This run uses the ASAP7 PDK with modified .lib files. The gates' delay, capacitance and power values were changed, so the results differ from those of the original ASAP7. The other PDK files (.lef, .gds, wire RC) are unchanged.

--- src/rtl/button_debounce_multi.sv ---
// Multi-channel button conditioner: two-flop synchroniser, debounce, press/release
// pulses, press toggle and one-shot long-press pulse per channel.
module button_debounce_multi #(
    parameter int                     NUM_BUTTONS       = 4,
    parameter int                     DEBOUNCE_CYCLES   = 1000,
    parameter int                     LONG_PRESS_CYCLES = 50000000,
    parameter logic [NUM_BUTTONS-1:0] TOGGLE_INIT       = {NUM_BUTTONS{1'b0}}
) (
    input  logic                   clk,
    input  logic                   rst_n,
    input  logic [NUM_BUTTONS-1:0] pressed,
    output logic [NUM_BUTTONS-1:0] level,
    output logic [NUM_BUTTONS-1:0] press_pulse,
    output logic [NUM_BUTTONS-1:0] release_pulse,
    output logic [NUM_BUTTONS-1:0] toggle,
    output logic [NUM_BUTTONS-1:0] long_press
);

    localparam int DEB_W  = $clog2(DEBOUNCE_CYCLES + 1);
    localparam int HOLD_W = $clog2(LONG_PRESS_CYCLES + 1);

    localparam logic [DEB_W-1:0]  DEB_LAST  = DEB_W'(DEBOUNCE_CYCLES - 1);
    localparam logic [DEB_W-1:0]  DEB_ONE   = DEB_W'(1);
    localparam logic [HOLD_W-1:0] HOLD_MAX  = HOLD_W'(LONG_PRESS_CYCLES);
    localparam logic [HOLD_W-1:0] HOLD_LAST = HOLD_W'(LONG_PRESS_CYCLES - 1);
    localparam logic [HOLD_W-1:0] HOLD_ONE  = HOLD_W'(1);

    for (genvar g = 0; g < NUM_BUTTONS; g++) begin : g_chan
        logic              sync1_q;
        logic              sync2_q;
        logic [DEB_W-1:0]  deb_cnt_q;
        logic [DEB_W-1:0]  deb_cnt_d;
        logic              level_q;
        logic              level_d;
        logic [HOLD_W-1:0] hold_cnt_q;
        logic [HOLD_W-1:0] hold_cnt_d;
        logic              long_fired_q;
        logic              long_fired_d;
        logic              press_q;
        logic              press_d;
        logic              release_q;
        logic              release_d;
        logic              toggle_q;
        logic              toggle_d;
        logic              long_q;
        logic              long_d;

        // Debounce: accept the synchronised level only after it differs for DEBOUNCE_CYCLES in a row.
        always_comb begin
            deb_cnt_d = deb_cnt_q;
            level_d   = level_q;
            if (sync2_q == level_q) begin
                deb_cnt_d = '0;
            end else if (deb_cnt_q == DEB_LAST) begin
                level_d   = sync2_q;
                deb_cnt_d = '0;
            end else begin
                deb_cnt_d = deb_cnt_q + DEB_ONE;
            end
        end

        // Edge pulses and toggle are derived from the level transition taken on this edge.
        always_comb begin
            press_d   = level_d & ~level_q;
            release_d = level_q & ~level_d;
            toggle_d  = toggle_q ^ press_d;
        end

        // Hold timer: counts registered high level, saturates, fires long-press once per press.
        always_comb begin
            hold_cnt_d   = hold_cnt_q;
            long_fired_d = long_fired_q;
            long_d       = 1'b0;
            if (!level_q) begin
                hold_cnt_d   = '0;
                long_fired_d = 1'b0;
            end else begin
                if (hold_cnt_q != HOLD_MAX) begin
                    hold_cnt_d = hold_cnt_q + HOLD_ONE;
                end else begin
                    hold_cnt_d = hold_cnt_q;
                end
                if ((hold_cnt_q == HOLD_LAST) && !long_fired_q) begin
                    long_d       = 1'b1;
                    long_fired_d = 1'b1;
                end else begin
                    long_d       = 1'b0;
                end
            end
        end

        // Channel state registers with synchronous active-low reset.
        always_ff @(posedge clk) begin
            if (!rst_n) begin
                sync1_q      <= 1'b0;
                sync2_q      <= 1'b0;
                deb_cnt_q    <= '0;
                level_q      <= 1'b0;
                hold_cnt_q   <= '0;
                long_fired_q <= 1'b0;
                press_q      <= 1'b0;
                release_q    <= 1'b0;
                toggle_q     <= TOGGLE_INIT[g];
                long_q       <= 1'b0;
            end else begin
                sync1_q      <= pressed[g];
                sync2_q      <= sync1_q;
                deb_cnt_q    <= deb_cnt_d;
                level_q      <= level_d;
                hold_cnt_q   <= hold_cnt_d;
                long_fired_q <= long_fired_d;
                press_q      <= press_d;
                release_q    <= release_d;
                toggle_q     <= toggle_d;
                long_q       <= long_d;
            end
        end

        assign level[g]         = level_q;
        assign press_pulse[g]   = press_q;
        assign release_pulse[g] = release_q;
        assign toggle[g]        = toggle_q;
        assign long_press[g]    = long_q;
    end

endmodule

--- config.mk ---
export PLATFORM = asap7
export DESIGN_NAME = button_debounce_multi
export DESIGN_NICKNAME = d
export VERILOG_FILES = /design/src/rtl/button_debounce_multi.sv
export SDC_FILE = /design/constraint.sdc
export NUM_CORES = 1
export LEC_CHECK = 0
export ABC_AREA = 1
export BUFFER_PORTS_ARGS = -buffer_cell BUFx3_ASAP7_75t_R
export CORE_MARGIN = 1
export CORE_UTILIZATION = 40
export CORNER = WC
export CTS_BUF_LIST = BUFx4_ASAP7_75t_R
export DETAILED_ROUTE_END_ITERATION = 8
export SYNTH_ARGS = -nofsm -noshare
export SYNTH_HDL_FRONTEND = slang
export SYNTH_SLANG_ARGS = --single-unit
export WC_NLDM_LIB_FILES = /design/modified/asap7sc7p5t_AO_RVT_SS_nldm_211120.lib /design/modified/asap7sc7p5t_INVBUF_RVT_SS_nldm_220122.lib /design/modified/asap7sc7p5t_OA_RVT_SS_nldm_211120.lib /design/modified/asap7sc7p5t_SIMPLE_RVT_SS_nldm_211120.lib /design/modified/asap7sc7p5t_SEQ_RVT_SS_nldm_220123.lib
--- constraint.sdc ---
# times in ps, capacitances in fF
create_clock -name clk -period 420 [get_ports clk]
set_input_delay 84 -clock clk [delete_from_list [all_inputs] [get_ports clk]]
set_output_delay 84 -clock clk [all_outputs]
set_load 10 [all_outputs]
--- asap7_excerpts/config.mk ---
# From asap7/config.mk (excerpt)
# The design's config.mk overrides what is set with ?=.
export DONT_USE_CELLS          = *x1p*_ASAP7* *xp*_ASAP7*
export DONT_USE_CELLS          += SDF* ICG*
export PLACE_DENSITY ?= 0.60
export MIN_ROUTING_LAYER       ?= M2
export MIN_CLK_ROUTING_LAYER   ?= M4
export MAX_ROUTING_LAYER       ?= M7
--- asap7_excerpts/tech.lef ---
# From asap7/lef/asap7_tech_1x_201209.lef (excerpt)
LAYER M1
  TYPE ROUTING ;
  DIRECTION VERTICAL ;
  PITCH 0.036 ;
  WIDTH 0.018 ;
END M1
LAYER M2
  TYPE ROUTING ;
  DIRECTION HORIZONTAL ;
  WIDTH 0.018 ;
  PITCH 0.045 0.036 ;
END M2
LAYER M3
  TYPE ROUTING ;
  DIRECTION VERTICAL ;
  PITCH 0.036 ;
  WIDTH 0.018 ;
END M3
LAYER M4
  TYPE ROUTING ;
  DIRECTION HORIZONTAL ;
  PITCH 0.048 ;
  WIDTH 0.024 ;
END M4
LAYER M5
  TYPE ROUTING ;
  DIRECTION VERTICAL ;
  PITCH 0.048 ;
  WIDTH 0.024 ;
END M5
LAYER M6
  TYPE ROUTING ;
  DIRECTION HORIZONTAL ;
  PITCH 0.064 ;
  WIDTH 0.032 ;
END M6
LAYER M7
  TYPE ROUTING ;
  DIRECTION VERTICAL ;
  PITCH 0.064 ;
  WIDTH 0.032 ;
  TYPE ROUTING ;
  DIRECTION VERTICAL ;
END M7
# From asap7/lef/asap7sc7p5t_28_R_1x_220121a.lef (excerpt)
SITE asap7sc7p5t
  CLASS CORE ;
  SIZE 0.054 BY 0.270 ;
END asap7sc7p5t
--- asap7_excerpts/setRC.tcl ---
# From asap7/setRC.tcl (excerpt)
# Resistance in kohm and capacitance in fF, per um of wire. Final timing uses extracted values instead.
set_layer_rc -layer M2 -resistance 4.62311E-02 -capacitance 1.84542E-01
set_layer_rc -layer M3 -resistance 3.63251E-02 -capacitance 1.53955E-01
set_layer_rc -layer M4 -resistance 2.03083E-02 -capacitance 1.89434E-01
set_layer_rc -layer M5 -resistance 1.93005E-02 -capacitance 1.71593E-01
set_layer_rc -layer M6 -resistance 1.18619E-02 -capacitance 1.76146E-01
set_layer_rc -layer M7 -resistance 1.25311E-02 -capacitance 1.47030E-01
set_wire_rc -signal -resistance 3.23151E-02 -capacitance 1.73323E-01
set_wire_rc -clock -resistance 5.13971E-02 -capacitance 1.44549E-01
--- asap7_excerpts/modified/cells.lib ---
/* Modified .lib (not the original ASAP7 values) */
/* An excerpt, not the whole library; the values are the modified ones that the flow read. Cells:
   for some kinds of gate, the type with the most total area after synthesis of the first run. It
   also covers part of the worst setup path after synthesis of the first run. Some of that path's
   arcs have their delay table, with only the index points near the path's slews and loads. The
   other tables are samples, cut to their first index points. All files have the units and
   conditions of the first. Other cells, attributes and tables are omitted. */
/* /design/modified/asap7sc7p5t_AO_RVT_SS_nldm_211120.lib (modified) */
library (asap7sc7p5t_AO_RVT_SS_nldm_211120) {
  delay_model : table_lookup;
  capacitive_load_unit (1,ff);
  leakage_power_unit : "1pW";
  time_unit : "1ps";
  voltage_unit : "1V";
  nom_voltage : 0.63;
  lu_table_template (delay_template_7x7_x1) {
    variable_1 : input_net_transition;
    variable_2 : total_output_net_capacitance;
  }
  cell (AOI21x1_ASAP7_75t_R) {
    area : 0.11664;
    leakage_power () {
      value : 759.683;
    }
    pin (Y) {
      direction : output;
      function : "(!A1 * !B) + (!A2 * !B)";
      timing () {
        related_pin : "A1";
        timing_sense : negative_unate;
        timing_type : combinational;
        cell_rise (delay_template_7x7_x1) {
          index_1 ("5, 10, 20");
          index_2 ("0.36, 0.72");
          values ( \
            "14.2125, 17.1132", \
            "15.6154, 18.5372", \
            "18.2704, 21.3349" \
          );
        }
      }
    }
    pin (A1) {
      direction : input;
      capacitance : 1.09122;
      rise_capacitance : 1.08206;
      fall_capacitance : 1.09122;
    }
    pin (A2) {
      direction : input;
      capacitance : 0.938473;
      rise_capacitance : 0.938473;
      fall_capacitance : 0.936089;
    }
    pin (B) {
      direction : input;
      capacitance : 1.13033;
      rise_capacitance : 1.13033;
      fall_capacitance : 1.12809;
    }
  }
}
/* /design/modified/asap7sc7p5t_INVBUF_RVT_SS_nldm_220122.lib (modified) */
library (asap7sc7p5t_INVBUF_RVT_SS_nldm_211120) {
  lu_table_template (delay_template_7x7_x1) {
    variable_1 : input_net_transition;
    variable_2 : total_output_net_capacitance;
  }
  cell (BUFx2_ASAP7_75t_R) {
    area : 0.0729;
    leakage_power () {
      value : 942.95;
    }
    pin (Y) {
      direction : output;
      function : "A";
      timing () {
        related_pin : "A";
        timing_sense : positive_unate;
        timing_type : combinational;
        cell_rise (delay_template_7x7_x1) {
          index_1 ("5, 10");
          index_2 ("1.44, 2.88");
          values ( \
            "19.0375, 23.1697", \
            "20.5173, 24.668" \
          );
        }
      }
    }
    pin (A) {
      direction : input;
      capacitance : 0.531825;
      rise_capacitance : 0.531825;
      fall_capacitance : 0.531694;
    }
  }
  cell (INVx1_ASAP7_75t_R) {
    area : 0.04374;
    leakage_power () {
      value : 360.651;
    }
    pin (Y) {
      direction : output;
      function : "!A";
      timing () {
        related_pin : "A";
        timing_sense : negative_unate;
        timing_type : combinational;
        cell_rise (delay_template_7x7_x1) {
          index_1 ("5, 10");
          index_2 ("0.72, 1.44");
          values ( \
            "8.14754, 11.9911", \
            "9.59851, 13.4686" \
          );
        }
      }
    }
    pin (A) {
      direction : input;
      capacitance : 0.607704;
      rise_capacitance : 0.607704;
      fall_capacitance : 0.607018;
    }
  }
}
/* /design/modified/asap7sc7p5t_OA_RVT_SS_nldm_211120.lib (modified) */
library (asap7sc7p5t_OA_RVT_SS_nldm_211120) {
  lu_table_template (delay_template_7x7_x1) {
    variable_1 : input_net_transition;
    variable_2 : total_output_net_capacitance;
  }
  cell (OAI21x1_ASAP7_75t_R) {
    area : 0.11664;
    leakage_power () {
      value : 973.697;
    }
    pin (Y) {
      direction : output;
      function : "(!A1 * !A2) + (!B)";
      timing () {
        related_pin : "A1";
        timing_sense : negative_unate;
        timing_type : combinational;
        cell_rise (delay_template_7x7_x1) {
          index_1 ("5, 10");
          index_2 ("0.72, 1.44, 2.88");
          values ( \
            "13.4498, 17.6116, 25.8074", \
            "14.7054, 18.8474, 27.1022" \
          );
        }
      }
    }
    pin (A1) {
      direction : input;
      capacitance : 0.976828;
      rise_capacitance : 0.976828;
      fall_capacitance : 0.967556;
    }
    pin (A2) {
      direction : input;
      capacitance : 0.830649;
      rise_capacitance : 0.830649;
      fall_capacitance : 0.828874;
    }
    pin (B) {
      direction : input;
      capacitance : 1.10918;
      rise_capacitance : 1.10831;
      fall_capacitance : 1.10918;
    }
  }
}
/* /design/modified/asap7sc7p5t_SIMPLE_RVT_SS_nldm_211120.lib (modified) */
library (asap7sc7p5t_SIMPLE_RVT_SS_nldm_211120) {
  lu_table_template (delay_template_7x7_x1) {
    variable_1 : input_net_transition;
    variable_2 : total_output_net_capacitance;
  }
  power_lut_template (power_template_7x7_x1) {
    variable_1 : input_transition_time;
    variable_2 : total_output_net_capacitance;
  }
  cell (AND3x1_ASAP7_75t_R) {
    area : 0.08748;
    leakage_power () {
      value : 814.212;
    }
    pin (Y) {
      direction : output;
      function : "(A * B * C)";
    }
    pin (A) {
      direction : input;
      capacitance : 0.625482;
      rise_capacitance : 0.623632;
      fall_capacitance : 0.625482;
    }
    pin (B) {
      direction : input;
      capacitance : 0.582692;
      rise_capacitance : 0.582692;
      fall_capacitance : 0.572262;
    }
    pin (C) {
      direction : input;
      capacitance : 0.581791;
      rise_capacitance : 0.581791;
      fall_capacitance : 0.569346;
    }
  }
  cell (AND3x4_ASAP7_75t_R) {
    area : 0.20412;
    pin (Y) {
      direction : output;
      function : "(A * B * C)";
      timing () {
        related_pin : "A";
        timing_sense : positive_unate;
        timing_type : combinational;
        cell_rise (delay_template_7x7_x1) {
          index_1 ("5, 10, 20");
          index_2 ("2.88, 5.76, 11.52");
          values ( \
            "24.4547, 28.8487, 36.2209", \
            "25.3402, 29.7472, 37.1607", \
            "27.2725, 31.6721, 39.0322" \
          );
        }
      }
    }
    pin (A) {
      direction : input;
      capacitance : 1.0598;
      rise_capacitance : 1.05927;
      fall_capacitance : 1.0598;
    }
    pin (B) {
      direction : input;
      capacitance : 1.01191;
      rise_capacitance : 1.01191;
      fall_capacitance : 0.97441;
    }
    pin (C) {
      direction : input;
      capacitance : 1.04823;
      rise_capacitance : 1.04823;
      fall_capacitance : 1.00838;
    }
  }
  cell (NAND2x1_ASAP7_75t_R) {
    area : 0.08748;
    leakage_power () {
      value : 509.95;
    }
    pin (Y) {
      direction : output;
      function : "(!A) + (!B)";
      internal_power () {
        related_pin : "B";
        rise_power (power_template_7x7_x1) {
          index_1 ("5, 10");
          index_2 ("0.72, 1.44");
          values ( \
            "0.143996, 0.1485", \
            "0.138082, 0.143721" \
          );
        }
      }
    }
    pin (A) {
      direction : input;
      capacitance : 0.952646;
      rise_capacitance : 0.952646;
      fall_capacitance : 0.919193;
    }
    pin (B) {
      direction : input;
      capacitance : 0.952177;
      rise_capacitance : 0.952083;
      fall_capacitance : 0.952177;
    }
  }
  cell (NAND2x2_ASAP7_75t_R) {
    area : 0.1458;
    pin (Y) {
      direction : output;
      function : "(!A) + (!B)";
      timing () {
        related_pin : "B";
        timing_sense : negative_unate;
        timing_type : combinational;
        cell_rise (delay_template_7x7_x1) {
          index_1 ("10, 20, 40, 80");
          index_2 ("2.88, 5.76, 11.52, 23.04");
          values ( \
            "13.2397, 19.711, 32.5753, 58.0937", \
            "15.5222, 22.146, 35.0426, 60.5792", \
            "20.4085, 27.2445, 40.0682, 65.5775", \
            "27.2562, 36.4639, 50.4217, 75.8158" \
          );
        }
      }
    }
    pin (A) {
      direction : input;
      capacitance : 1.84496;
      rise_capacitance : 1.84496;
      fall_capacitance : 1.78224;
    }
    pin (B) {
      direction : input;
      capacitance : 1.96828;
      rise_capacitance : 1.96828;
      fall_capacitance : 1.9659;
    }
  }
  cell (NOR2x1_ASAP7_75t_R) {
    area : 0.08748;
    leakage_power () {
      value : 568.063;
    }
    pin (Y) {
      direction : output;
      function : "(!A * !B)";
      internal_power () {
        related_pin : "B";
        rise_power (power_template_7x7_x1) {
          index_1 ("5, 10, 20");
          index_2 ("0.72, 1.44");
          values ( \
            "0.290082, 0.294304", \
            "0.282304, 0.287369", \
            "0.27603, 0.28015" \
          );
        }
      }
    }
    pin (A) {
      direction : input;
      capacitance : 0.949607;
      rise_capacitance : 0.922223;
      fall_capacitance : 0.949607;
    }
    pin (B) {
      direction : input;
      capacitance : 0.965211;
      rise_capacitance : 0.965211;
      fall_capacitance : 0.96347;
    }
  }
  cell (NOR2x2_ASAP7_75t_R) {
    area : 0.1458;
    pin (Y) {
      direction : output;
      function : "(!A * !B)";
      timing () {
        related_pin : "A";
        timing_sense : negative_unate;
        timing_type : combinational;
        cell_fall (delay_template_7x7_x1) {
          index_1 ("40, 80");
          index_2 ("1.44, 2.88");
          values ( \
            "17.1431, 20.5984", \
            "23.6106, 28.2443" \
          );
        }
      }
    }
    pin (A) {
      direction : input;
      capacitance : 1.82823;
      rise_capacitance : 1.77613;
      fall_capacitance : 1.82823;
    }
    pin (B) {
      direction : input;
      capacitance : 1.94649;
      rise_capacitance : 1.94649;
      fall_capacitance : 1.94395;
    }
  }
  cell (OR2x2_ASAP7_75t_R) {
    area : 0.08748;
    leakage_power () {
      value : 1368.65;
    }
    pin (Y) {
      direction : output;
      function : "(A) + (B)";
      timing () {
        related_pin : "B";
        timing_sense : positive_unate;
        timing_type : combinational;
        cell_rise (delay_template_7x7_x1) {
          index_1 ("10, 20, 40, 80");
          index_2 ("1.44, 2.88");
          values ( \
            "21.8457, 26.0813", \
            "24.7154, 28.9863", \
            "30.2716, 34.5267", \
            "38.6956, 43.1324" \
          );
        }
      }
    }
    pin (A) {
      direction : input;
      capacitance : 0.397349;
      rise_capacitance : 0.3903;
      fall_capacitance : 0.397349;
    }
    pin (B) {
      direction : input;
      capacitance : 0.40893;
      rise_capacitance : 0.40893;
      fall_capacitance : 0.408085;
    }
  }
  cell (XOR2x2_ASAP7_75t_R) {
    area : 0.16038;
    leakage_power () {
      value : 1974.92;
    }
    pin (Y) {
      direction : output;
      function : "(A * !B) + (!A * B)";
      timing () {
        related_pin : "A";
        timing_sense : positive_unate;
        timing_type : combinational;
        when : "!B";
        cell_rise (delay_template_7x7_x1) {
          index_1 ("5, 10, 20");
          index_2 ("1.44, 2.88, 5.76");
          values ( \
            "35.9602, 42.6069, 54.0591", \
            "37.5459, 44.1783, 55.6224", \
            "40.2773, 46.9096, 58.3353" \
          );
        }
      }
    }
    pin (A) {
      direction : input;
      capacitance : 0.745584;
      rise_capacitance : 0.689486;
      fall_capacitance : 0.745584;
    }
    pin (B) {
      direction : input;
      capacitance : 0.793017;
      rise_capacitance : 0.793017;
      fall_capacitance : 0.785974;
    }
  }
}
/* /design/modified/asap7sc7p5t_SEQ_RVT_SS_nldm_220123.lib (modified) */
library (asap7sc7p5t_SEQ_RVT_SS_nldm_220123) {
  lu_table_template (delay_template_7x7) {
    variable_1 : input_net_transition;
    variable_2 : total_output_net_capacitance;
  }
  power_lut_template (passive_power_template_7x1) {
    variable_1 : input_transition_time;
  }
  cell (DFFHQNx1_ASAP7_75t_R) {
    area : 0.2916;
    leakage_power () {
      value : 1637.08;
    }
    pin (QN) {
      direction : output;
      function : "IQN";
      timing () {
        related_pin : "CLK";
        timing_sense : non_unate;
        timing_type : rising_edge;
        cell_rise (delay_template_7x7) {
          index_1 ("5, 10");
          index_2 ("1.44, 2.88, 5.76");
          values ( \
            "59.6971, 69.4565, 85.9232", \
            "61.1025, 70.8665, 87.3304" \
          );
        }
      }
    }
    pin (CLK) {
      direction : input;
      capacitance : 0.473436;
      rise_capacitance : 0.473361;
      fall_capacitance : 0.473436;
      internal_power () {
        when : "(!D * !QN)";
        fall_power (passive_power_template_7x1) {
          index_1 ("5, 10");
          values ( \
            "0.767213, 0.763638" \
          );
        }
      }
    }
    pin (D) {
      direction : input;
      capacitance : 0.55621;
      rise_capacitance : 0.55621;
      fall_capacitance : 0.549776;
    }
    ff (IQN,IQNN) {
      clocked_on : "CLK";
      next_state : "!D";
    }
  }
}
Results with the modified .lib:
## The excerpt's cells in the synthesized netlist of the first run

Cells by type:

| cell | number | area (sq um) |
|---|---|---|
| DFFHQNx1 | 176 | 51.322 |
| NOR2x1 | 191 | 16.709 |
| NAND2x1 | 185 | 16.184 |
| AND3x1 | 120 | 10.498 |
| INVx1 | 108 | 4.724 |
| OAI21x1 | 38 | 4.432 |
| NOR2x2 | 22 | 3.208 |
| NAND2x2 | 20 | 2.916 |
| BUFx2 | 29 | 2.114 |
| XOR2x2 | 4 | 0.642 |
| AND3x4 | 3 | 0.612 |
| OR2x2 | 7 | 0.612 |
| AOI21x1 | 4 | 0.467 |
| types not in the excerpt (17) | 215 | 22.993 |
| total | 1122 | 137.431 |

## Cell delays on the worst setup path before layout of the first run

Ideal clock, no wire load.

- Kind: register to register
- Clock arrival at the launching flip-flop: 0.0 ps

Arc by arc:

| cell | pins | transitions | input slew (ps) | output load (fF) | arc delay (ps) |
|---|---|---|---|---|---|
| DFFHQNx1 | CLK to QN | rise to rise | 0.0 | 4.60 | 77.9 |
| NOR2x2 | A to Y | rise to fall | 63.8 | 1.97 | 22.5 |
| NAND2x2 | B to Y | fall to rise | 21.7 | 7.94 | 27.5 |
| NOR2x2 | B to Y | rise to fall | 46.4 | 7.99 | 30.5 |
| NAND2x2 | B to Y | fall to rise | 42.0 | 4.65 | 25.0 |
| OR2x2 | B to Y | rise to rise | 30.8 | 2.01 | 29.4 |
| AND3x4 | A to Y | rise to rise | 17.8 | 0.56 | 23.3 |

- Data arrival time: 236.1 ps
- Required time: 398.7 ps
- Path slack: 162.7 ps

Results with the modified .lib:
==> reports/qor.tcl, run 1 <==
set qor(placed_cells) 1254
set qor(placement.io_buffers) 25
set qor(post_cts.resized_instances) 0
set qor(ys_top_cells_by_area) {DFFHQNx1_ASAP7_75t_R, NOR2x1_ASAP7_75t_R, NAND2x1_ASAP7_75t_R, AND3x1_ASAP7_75t_R, AND2x2_ASAP7_75t_R}
set qor(io_pins) 26
set qor(global_route.usage.total_pct) 6.143
set qor(synthArstFlopShare_pct) 0
set qor(path_type_of_the_worst_setup_path) {reg -> out}
set qor(detailed_place_hpwl_mm) 1.555
set qor(final_util_pct) 42.63
set qor(synth_flop_cell) {DFFHQNx1_ASAP7_75t_R}
set qor(floorplan.initialDensity_pct) 40.53
set qor(totalNegativeSetupSlack_ps) 0
set qor(status) {complete, no violations}
set qor(slew_headroom_pct) 59.36
set qor(fin_nets) 1143
set qor(clock_pin_slew_worst_setup_and_hold_paths_ps) 36
set qor(first_pass_iters) 3
set qor(rsz0062_at_grt) {false}
set qor(drt_iter0_drc) 168
set qor(avgViaCountPerCell) 6.219
set qor(htreeDepth) 4
set qor(synth_largest_area_cell) {DFFHQNx1_ASAP7_75t_R}
set qor(placement.cell_area_um2) 141.4
set qor(cap_violations) 0
set qor(holdWs_ps) 11.11
set qor(average_wire_per_cell_in_the_routed_design_um) 1.600
set qor(fp.dieArea_um2) 421.7
set qor(worstSetupStartpointType) {flop}
set qor(route.vias.total) 7997
set qor(grt_first_pass_wirelength_mm) 3.473
set qor(final_hold_viol_count) 0
set qor(design_area_um2) 144.5
set qor(drt-m2-wl_um) 954
set qor(antenna_nets_post_route) 0
set qor(syn_area_um2) 137.4
set qor(post-synth-top-area-fraction_pct) 37.34
set qor(cts_root_buffer) {BUFx4_ASAP7_75t_R}
set qor(die_y_um) 20.54
set qor(maximum_number_of_pins_on_one_net_before_global_route_repair) 28
set qor(cellLeakagePower_nw) 866.1
set qor(drc) 0
set qor(grt-ovfl-total) 0
set qor(cts-buffers-inserted) 17
set qor(mostFrequentLayoutCell) {NOR2x1_ASAP7_75t_R}
set qor(finalWirelength_mm) 2.057
set qor(areaGrowthSynthToFinish_pct) 5.177
set qor(routed.top_layer) {M5}
set qor(synth.avg_cell_area_um2) 0.1225
set qor(critical_path.endpoint_type) {output pin}
set qor(vdd_drop_max_uv) 2584
set qor(place_congestion) 0.5404
set qor(final_critical_path_setup_slack_ps) 88.93
set qor(cts_post_setup_buffers_inserted) 0
set qor(rows) 68
set qor(worst-path-max-fanout) 4
set qor(timing.hold.worst.class) {in -> reg}
set qor(synth.yosys.seq_area_share_pct) 37.34
set qor(power.density_nw_per_um2) 6345
set qor(cts-root-to-sink-buffers) 2
set qor(diodes) 0
set qor(synth.yosys.warnings) 1
set qor(grt_pass1_vias) 7596
set qor(yosys_register_bits) 176
set qor(worst_slew_pin_slew_ps) 130.0
set qor(width_of_the_die_um) 20.54
set qor(fin_worst_skew_ps) 7.399
set qor(final_cell_mix) {NOR2x1_ASAP7_75t_R, NAND2x1_ASAP7_75t_R, DFFHQNx1_ASAP7_75t_R}
set qor(slew_viol_final) 0
set qor(final_period_utilization_pct) 78.83
set qor(post_synth_num_cell_types) 30
set qor(synth_nets) 1128
set qor(clk-insertion-delay-late_ps) 89
set qor(routed-wl-m3_um) 984
set qor(clock_sink_count) 176
set qor(final_cells) 1286
set qor(drive_gt1_share_pct) 21.30
set qor(tritoncts) {built}
set qor(finalSetupViolations) 0
set qor(fin_crit_ps) 331.1
set qor(cp_data_required_time_ps) 336
set qor(clock.fmax_mhz) 3020
set qor(postSynthCellCount) 1122
set qor(cts_hold_buffers) 0
set qor(m4_wirelength_um) 81
set qor(dp_worst_setup_slack_ps) 84.41
set qor(arrival_worst_endpoint_ps) 247
set qor(design_power_total_uw) 917.1
set qor(core_area_um2) 339.1
where the power goes:
group	internal, mW	total (mW)	switching, mW
sequential	0.663	0.664	0.00102
combinational	0.00349	0.00831	0.00421
clock	0.0986	0.245	0.146
total	0.765	0.917	0.152
flip-flops by register name (all words and copies together), names as in the netlist:
signal / cells
g_chan.release_q: 4
g_chan.hold_cnt_q: 104
g_chan.press_q: 4
g_chan.deb_cnt_q: 40
g_chan.sync1_q: 4
g_chan.sync2_q: 4
g_chan.long_q: 4
g_chan.long_fired_q: 4
g_chan.toggle_q: 4
g_chan.level_q: 4
cells in the mapped netlist, types with 3 or more instances:
library cell	instances
NAND3x1_ASAP7_75t_R	28
OR3x1_ASAP7_75t_R	7
OAI21x1_ASAP7_75t_R	38
AND2x4_ASAP7_75t_R	3
OA21x2_ASAP7_75t_R	24
OR4x1_ASAP7_75t_R	3
NOR2x2_ASAP7_75t_R	22
OR2x2_ASAP7_75t_R	7
XOR2x2_ASAP7_75t_R	4
AOI21x1_ASAP7_75t_R	4
AO21x1_ASAP7_75t_R	3
BUFx2_ASAP7_75t_R	29
BUFx3_ASAP7_75t_R	3
NAND2x1_ASAP7_75t_R	185
NOR2x1_ASAP7_75t_R	191
AND4x1_ASAP7_75t_R	23
AND3x4_ASAP7_75t_R	3
AND3x1_ASAP7_75t_R	120
INVx2_ASAP7_75t_R	8
AND2x2_ASAP7_75t_R	83
NAND2x2_ASAP7_75t_R	20
INVx3_ASAP7_75t_R	3
NOR3x1_ASAP7_75t_R	18
INVx1_ASAP7_75t_R	108
DFFHQNx1_ASAP7_75t_R	176
AND3x2_ASAP7_75t_R	5
worst max-delay path, cell delays in order, from the launching register on:
cell and delay [ps]:
DFFHQNx1_ASAP7_75t_R 86, INVx1_ASAP7_75t_R 31, BUFx3_ASAP7_75t_R 41
metal layers:
metal  vias up  global-route usage (%)
M1        3557                       -
M4          23                   1.757
M3         144                   11.91
M5           0                   1.490
M2        4273                   14.80
M6           0                       0
M7           -                       0
cells by family (layout without fill, tap and decap cells):
group | Yosys count | in the layout | share of synthesized area [%]
AO/OA/AOI/OAI | 70 | 70 | 5.644
AND/OR/NAND/NOR | 718 | 718 | 50.64
XOR/XNOR | 4 | 4 | 0.4668
flip-flops | 176 | 176 | 37.34
buffers and inverters | 154 | 182 | 5.909
cell type report:
cell class / instances / area, um2
clock buffer: 18 / 1.837
clock inverter: 14 / 1.356
fill: 1712 / 194.5
inverter: 121 / 5.599
multi-input combinational: 792 / 77.99
sequential: 176 / 51.32
tap: 136 / 3.966
timing repair buffer: 29 / 2.479
worst paths after layout:
| path | from | end | slack (ps) | cells after the start |
|---|---|---|---|---|
| max | g_chan[0].level_q | level[0] | 89 | 2 |
| min | pressed[1] | g_chan[1].sync1_q | 11 | 2 |
| max reg2reg | g_chan[3].hold_cnt_q[2] | g_chan[3].hold_cnt_q[9] | 145 | 6 |
| min reg2reg | g_chan[0].sync1_q | g_chan[0].sync2_q | 47 | 1 |
No activity file was read; power rests on OpenSTA's default activity.
==> run 2: changes to the inputs <==
--- a/config.mk
+++ b/config.mk
@@ -5,7 +5,7 @@
 export SDC_FILE = /design/constraint.sdc
 export NUM_CORES = 1
 export LEC_CHECK = 0
-export ABC_AREA = 1
+export ABC_AREA = 0
 export BUFFER_PORTS_ARGS = -buffer_cell BUFx3_ASAP7_75t_R
 export CORE_MARGIN = 1
 export CORE_UTILIZATION = 40
==> constraint.sdc (replaced) <==
# times in ps, capacitances in fF
create_clock -name clk -period 279 [get_ports clk]
set_input_delay 55.8 -clock clk [delete_from_list [all_inputs] [get_ports clk]]
set_output_delay 55.8 -clock clk [all_outputs]
set_load 10 [all_outputs]
Results with the modified .lib:
==> reports/qor.tcl, run 2 <==
set qor(status) {finished, violations left}
set qor(violations) {negative setup slack}
set qor(clock_pin_slew_worst_setup_and_hold_paths_ps) 37 ;# about the same
set qor(synth_largest_area_cell) {DFFHQNx1_ASAP7_75t_R}
set qor(floorplan.initialDensity_pct) 40.49 ;# -0.044 points
set qor(fin_nets) 1096 ;# -4.1%
set qor(r2r_cells) 5 ;# -1
set qor(yosys_register_bits) 176 ;# unchanged
set qor(grt_pass1_vias) 7269 ;# -4.3%
set qor(drc) 0 ;# unchanged
set qor(syn_area_um2) 110.5 ;# -20%
set qor(width_of_the_die_um) 18.62 ;# -9.3%
set qor(critical_path.endpoint_type) {flop}
set qor(worstSetupStartpointType) {flop}
set qor(internal_power_mw) 1.167 ;# +53%
set qor(cts_root_buffer) {BUFx4_ASAP7_75t_R}
set qor(drt-m2-wl_um) 783 ;# -18%
set qor(clock.fmax_mhz) 3084
set qor(synth_nets) 823 ;# -27%
set qor(postSynthCellCount) 817 ;# -27%
set qor(post-synth-top-area-fraction_pct) 46.43 ;# +9.1 points
set qor(largestRegisters) {g_chan.hold_cnt_q x104, g_chan.deb_cnt_q x40}
set qor(detailed_place_hpwl_mm) 1.262 ;# -19%
set qor(tritoncts) {built}
set qor(register_area_um2) 51.32 ;# unchanged
set qor(synthMostInstantiatedCell) {DFFHQNx1_ASAP7_75t_R}
set qor(diodes) 0 ;# unchanged
set qor(post_synth_num_cell_types) 28 ;# -6.7%
set qor(r2r_start) {g_chan[3].hold_cnt_q[4]}
set qor(finalSetupViolations) 76 ;# +76
set qor(power.density_nw_per_um2) 10080 ;# +59%
set qor(slew_headroom_pct) 66.71 ;# +7.3 points
set qor(fin_crit_ps) 324.2
set qor(path_type_of_the_worst_setup_path) {reg -> reg}
set qor(fp.dieArea_um2) 346.9 ;# -18%
set qor(arrival_worst_endpoint_ps) 395 ;# +148 ps
set qor(synth.avg_cell_area_um2) 0.1353 ;# +10%
set qor(die_y_um) 18.62 ;# -9.3%
set qor(core_area_um2) 273.0 ;# -19%
set qor(grt-ovfl-total) 0 ;# unchanged
set qor(drive_gt1_share_pct) 44.24 ;# +23 points
set qor(cp_data_required_time_ps) 350 ;# +14 ps
set qor(rows) 61 ;# -10%
set qor(hold_depth) 2 ;# unchanged
set qor(global_route.usage.total_pct) 6.365 ;# +0.22 points
set qor(avgViaCountPerCell) 6.198 ;# -0.34%
set qor(cts-buffers-inserted) 17 ;# unchanged
set qor(fin_worst_skew_ps) 8.920 ;# +1.520 ps
set qor(io_pins) 26 ;# unchanged
set qor(route.vias.total) 7592 ;# -5.1%
set qor(clk-insertion-delay-late_ps) 89 ;# about the same
set qor(flip_flop_count_of_the_largest_register_all_copies_and_words_added) 104 ;# unchanged
set qor(worst_slew_pin_slew_ps) 106.5 ;# -23.49 ps
set qor(htreeDepth) 4 ;# unchanged
set qor(hold_path_end) {g_chan[0].sync1_q}
set qor(routed-wl-m3_um) 884 ;# -10%
set qor(design_power_total_mw) 1.394 ;# +52%
set qor(regToRegSetupSlack_ps) -45 ;# -190 ps
set qor(antenna_nets_post_route) 0 ;# unchanged
set qor(pwr-share-seq_pct) 71.6 ;# -0.8 points
set qor(final_cell_mix) {BUFx2_ASAP7_75t_R, DFFHQNx1_ASAP7_75t_R, AND3x1_ASAP7_75t_R}
set qor(power_frac_clock_pct) 27.3 ;# +0.6 points
set qor(cap_violations) 0 ;# unchanged
set qor(cts-root-to-sink-buffers) 2 ;# unchanged
set qor(comb_power_share_pct) 1.0 ;# about the same
set qor(grt_first_pass_wirelength_mm) 3.009 ;# -13%
set qor(vdd_drop_max_uv) 5368 ;# +110%
set qor(synth_flop_cell) {DFFHQNx1_ASAP7_75t_R}
set qor(cellLeakagePower_nw) 1064 ;# +23%
set qor(drt_iter0_drc) 167 ;# -0.60%
set qor(final_hold_viol_count) 0 ;# unchanged
set qor(timing.hold.worst.class) {in -> reg}
set qor(multi_input_comb_area_um2) 52.42 ;# -33%
set qor(final_util_pct) 50.64 ;# +8.0 points
set qor(worst-path-max-fanout) 4 ;# unchanged
set qor(synth.yosys.seq_area_share_pct) 46.43 ;# +9.1 points
set qor(first_pass_iters) 3 ;# unchanged
set qor(place_congestion) 0.5343 ;# -1.1%
set qor(average_wire_per_cell_in_the_routed_design_um) 1.438 ;# -10%
set qor(synth.yosys.warnings) 1 ;# unchanged
set qor(placement.io_buffers) 25 ;# unchanged
set qor(hp-start) {rst_n}
set qor(holdWs_ps) 8.485 ;# -2.627 ps
set qor(switching_share_pct) 16.20 ;# -0.33 points
set qor(n_fill_cell) 1414 ;# -17%
set qor(mostFrequentLayoutCell) {BUFx2_ASAP7_75t_R}
set qor(slew_viol_final) 0 ;# unchanged
set qor(r2r-end) {g_chan[3].hold_cnt_q[18]}
set qor(rsz0062_at_grt) {true}
set qor(synthArstFlopShare_pct) 0 ;# unchanged
set qor(routed.top_layer) {M5}
set qor(registers.top_by_ff_count) {g_chan.hold_cnt_q}
set qor(final_period_utilization_pct) 116.2
set qor(finalWirelength_mm) 1.762 ;# -14%
set qor(final_critical_path_setup_slack_ps) -45.23 ;# -134.2 ps
set qor(areaGrowthSynthToFinish_pct) 25.07
set qor(power_switching_uw) 225.8 ;# +49%
set qor(synthTopCellsByCount) {DFFHQNx1_ASAP7_75t_R, AND3x1_ASAP7_75t_R, NAND2x1_ASAP7_75t_R, INVx1_ASAP7_75t_R, OR3x1_ASAP7_75t_R}
set qor(clock_sink_count) 176 ;# unchanged
set qor(maximum_number_of_pins_on_one_net_before_global_route_repair) 29 ;# +3.6%
set qor(ys_top_cells_by_area) {DFFHQNx1_ASAP7_75t_R, AND3x1_ASAP7_75t_R, NAND2x1_ASAP7_75t_R, OR3x1_ASAP7_75t_R, XOR2x2_ASAP7_75t_R}
set qor(m4_wirelength_um) 72 ;# -11%
run 2: timing repair:
action / in CTS / in global routing
endpoints found under the hold margin: 4 / 1
hold buffers: 7 / 1
setup buffers: 34 / 31
pin swaps: 58 / 50
endpoints found under the setup margin: 84 / 101
resized for setup: 41 / 34
run 2: cells by family after synthesis:
family	count (synthesis)	synth area share (%)
flip-flops	176	46.43
AND/OR/NAND/NOR	424	35.27
buffers and inverters	118	6.397
XOR/XNOR	37	5.381
AO/OA/AOI/OAI	62	6.529
run 2: area by class of cell:
type,instances,share of cell area [%]
multi-input cells,523,37.91
flip-flops and latches,176,37.12
repair buffers,313,18.21
well taps,122,2.573
inverters,59,1.930
clock buffers,20,1.476
clock inverters,12,0.7803
run 2: per-stage QoR:
| stage | setup slack [ps] | TNS [ps] | cells | cell area (um2) |
|---|---|---|---|---|
| floorplan | -85.19 | -2528 | 817 | 111.0 |
| global placement | -51.99 | -1527 | 1126 | 128.4 |
| detailed placement | -54.68 | -1614 | 1126 | 128.4 |
| CTS | -43.43 | -1667 | 1197 | 135.3 |
| global route | -54.29 | -2436 | 1225 | 138.3 |
| finish | -45.23 | -1675 | 1225 | 138.3 |
run 2: worst max-delay path by stage:
stage	endpoint	cells past startpoint	slack, ps	from
2_1_floorplan	g_chan[3].hold_cnt_q[18]	7	-85	g_chan[3].hold_cnt_q[1]
6_report	g_chan[3].hold_cnt_q[18]	5	-45	g_chan[3].hold_cnt_q[4]
5_1_grt	g_chan[3].hold_cnt_q[19]	6	-54	g_chan[3].hold_cnt_q[4]
3_5_place_dp	g_chan[3].hold_cnt_q[25]	5	-55	g_chan[3].hold_cnt_q[13]
3_3_place_gp	g_chan[3].hold_cnt_q[25]	5	-52	g_chan[3].hold_cnt_q[13]
4_1_cts	g_chan[3].hold_cnt_q[18]	5	-43	g_chan[3].hold_cnt_q[4]
run 2: critical path, stage by stage, from the launching register on:
cell	delay, ps
DFFHQNx1_ASAP7_75t_R	66
OR5x1_ASAP7_75t_R	72
OR4x1_ASAP7_75t_R	50
OR3x1_ASAP7_75t_R	43
XOR2x2_ASAP7_75t_R	55
AND2x2_ASAP7_75t_R	19
run 2: power by group through the flow:
stage	sequential (mW)	combinational (mW)	clock (mW)
after floorplan	1.04	0.00807	0
final	0.999	0.0143	0.381
after global routing	0.997	0.0150	0.404
after detailed placement	1.04	0.0123	0
after CTS	0.999	0.0140	0.389
after global placement	1.04	0.0123	0
run 2: layer usage:
metal | vias up | GRT usage, %
M1 | 3320 | -
M2 | 4081 | 14.81
M3 | 167 | 13.08
M4 | 24 | 1.846
M5 | 0 | 1.273
M6 | 0 | 0
M7 | - | 0
==> run 3: changes to the inputs <==
==> constraint.sdc (replaced) <==
# times in ps, capacitances in fF
create_clock -name clk -period 410 [get_ports clk]
set_input_delay 82 -clock clk [delete_from_list [all_inputs] [get_ports clk]]
set_output_delay 82 -clock clk [all_outputs]
set_load 10 [all_outputs]
Results with the modified .lib:
==> reports/qor.tcl, run 3 (synthesized netlist as in run 2, its figures left out) <==
set qor(worst-path-max-fanout) 8 ;# +4
set qor(rows) 61 ;# unchanged
set qor(arrival_worst_endpoint_ps) 441 ;# +46 ps
set qor(cts-buffers-inserted) 17 ;# unchanged
set qor(cellLeakagePower_nw) 787.3 ;# -26%
set qor(cts-root-to-sink-buffers) 2 ;# unchanged
set qor(htreeDepth) 4 ;# unchanged
set qor(placement.io_buffers) 25 ;# unchanged
set qor(routed.top_layer) {M5}
set qor(maximum_number_of_pins_on_one_net_before_global_route_repair) 29 ;# unchanged
set qor(grt_first_pass_wirelength_mm) 2.658 ;# -12%
set qor(fp.dieArea_um2) 346.9 ;# unchanged
set qor(drc) 0 ;# unchanged
set qor(antenna_nets_post_route) 0 ;# unchanged
set qor(average_wire_per_cell_in_the_routed_design_um) 1.648 ;# +15%
set qor(width_of_the_die_um) 18.62 ;# unchanged
set qor(final_period_utilization_pct) 90.54 ;# -26 points
set qor(rsz0062_at_grt) {false}
set qor(hp-start) {pressed[1]}
set qor(registers.top_by_ff_count) {g_chan.hold_cnt_q}
set qor(detailed_place_hpwl_mm) 1.073 ;# -15%
set qor(power.density_nw_per_um2) 8134 ;# -19%
set qor(clock_pin_slew_worst_setup_and_hold_paths_ps) 33 ;# -4 ps
set qor(m4_wirelength_um) 68 ;# -5.6%
set qor(routed-wl-m3_um) 725 ;# -18%
set qor(grt_pass1_vias) 6028 ;# -17%
set qor(cts_post_setup_buffers_inserted) 0 ;# -100%
set qor(multi_input_comb_area_um2) 52.15 ;# -0.50%
set qor(fin_worst_skew_ps) 7.084 ;# -1.835 ps
set qor(timing.hold.worst.class) {in -> reg}
set qor(areaGrowthSynthToFinish_pct) 4.550
set qor(path_type_of_the_worst_setup_path) {reg -> reg}
set qor(place_congestion) 0.5263 ;# -1.5%
set qor(clock.fmax_mhz) 2694 ;# -13%
set qor(die_y_um) 18.62 ;# unchanged
set qor(cap_violations) 0 ;# unchanged
set qor(flip_flop_count_of_the_largest_register_all_copies_and_words_added) 104 ;# unchanged
set qor(worstSetupStartpointType) {flop}
set qor(critical_path.endpoint_type) {flop}
set qor(core_area_um2) 273.0 ;# unchanged
set qor(placement.cell_area_um2) 112.5 ;# -12%
set qor(global_route.usage.total_pct) 5.667 ;# -0.70 points
set qor(tritoncts) {built}
set qor(diodes) 0 ;# unchanged
set qor(cts_root_buffer) {BUFx4_ASAP7_75t_R}
set qor(final_cell_mix) {DFFHQNx1_ASAP7_75t_R, AND3x1_ASAP7_75t_R, NAND2x1_ASAP7_75t_R}
set qor(totalNegativeSetupSlack_ps) 0 ;# +1675 ps
set qor(fin_nets) 818 ;# -25%
set qor(r2r_start) {g_chan[2].hold_cnt_q[4]}
set qor(drt-m2-wl_um) 744 ;# -5.0%
set qor(clk-insertion-delay-late_ps) 87 ;# -2 ps
set qor(n_fill_cell) 1320 ;# -6.6%
set qor(status) {complete, no violations}
set qor(vdd_drop_max_uv) 3412 ;# -36%
set qor(mostFrequentLayoutCell) {DFFHQNx1_ASAP7_75t_R}
set qor(io_pins) 26 ;# unchanged
set qor(final_critical_path_setup_slack_ps) 38.81 ;# +84.04 ps
set qor(worst_slew_pin_slew_ps) 122.0 ;# +15.47 ps
set qor(cts_hold_buffers) 0 ;# -7
set qor(finalWirelength_mm) 1.561 ;# -11%
set qor(drive_gt1_share_pct) 24.61 ;# -20 points
set qor(fin_crit_ps) 371.2 ;# +46.96 ps
set qor(register_area_um2) 51.32 ;# unchanged
set qor(route.vias.total) 6481 ;# -15%
set qor(worst_setup_path_startpoint) {g_chan[2].hold_cnt_q[4]}
set qor(slew_viol_final) 0 ;# unchanged
set qor(grt-ovfl-total) 0 ;# unchanged
set qor(floorplan.initialDensity_pct) 40.49 ;# unchanged
set qor(cp_data_required_time_ps) 480 ;# +130 ps
set qor(final_hold_viol_count) 0 ;# unchanged
set qor(post_cts.resized_instances) 0 ;# -100%
set qor(design_area_um2) 115.6 ;# -16%
set qor(dp_worst_setup_slack_ps) 44.60 ;# +99.28 ps
set qor(first_pass_iters) 4 ;# +1
set qor(finalSetupViolations) 0 ;# -100%
set qor(clock_sink_count) 176 ;# unchanged
set qor(slew_headroom_pct) 61.87 ;# -4.8 points
set qor(largestRegisters) {g_chan.hold_cnt_q x104, g_chan.deb_cnt_q x40}
set qor(drt_iter0_drc) 134 ;# -20%
set qor(avgViaCountPerCell) 6.844 ;# +10%
set qor(final_util_pct) 42.33 ;# -8.3 points
run 3: final timing paths:
| path | depth (start not counted) | slack, ps | endpoint |
|---|---|---|---|
| hold / removal | 2 | 10 | g_chan[1].sync1_q |
| setup reg to reg | 5 | 39 | g_chan[2].hold_cnt_q[18] |
| hold reg to reg | 1 | 59 | g_chan[2].long_q |
| setup / recovery | 5 | 39 | g_chan[2].hold_cnt_q[18] |
run 3: layout make-up:
| cell class | instances | area share (%) |
|---|---|---|
| clock buffers | 19 | 1.678 |
| clock inverters | 13 | 0.9587 |
| inverters | 59 | 2.233 |
| multi-input cells | 523 | 45.12 |
| flip-flops and latches | 176 | 44.41 |
| well taps | 122 | 3.078 |
| repair buffers | 35 | 2.523 |
run 3: stage by stage:
step | instances | total power, mW | hold slack, ps
after floorplan | 817 | 0.7128 | 58.91
after global placement | 915 | 0.7146 | 60.64
after detailed placement | 915 | 0.7146 | 60.76
after CTS | 947 | 0.9456 | 5.538
after global routing | 947 | 0.9563 | 2.427
final | 947 | 0.9401 | 10.23
run 3: metal layers:
layer,vias to the layer above,GRT usage (%)
M4,25,1.790
M5,0,1.355
M3,135,10.42
M6,0,0
M7,-,0
M1,2765,-
M2,3556,14.35
run 3: power by group:
part / internal, mW / switching (mW) / total, mW
sequential: 0.679 / 0.00112 / 0.680
combinational: 0.00389 / 0.00270 / 0.00713
clock: 0.105 / 0.147 / 0.253
total: 0.788 / 0.151 / 0.940
run 3: critical path, cell delays in order (launching register included):
cell,delay (ps)
DFFHQNx1_ASAP7_75t_R,81
OR5x1_ASAP7_75t_R,64
OR3x1_ASAP7_75t_R,62
OR4x1_ASAP7_75t_R,65
XOR2x2_ASAP7_75t_R,62
AND2x2_ASAP7_75t_R,19
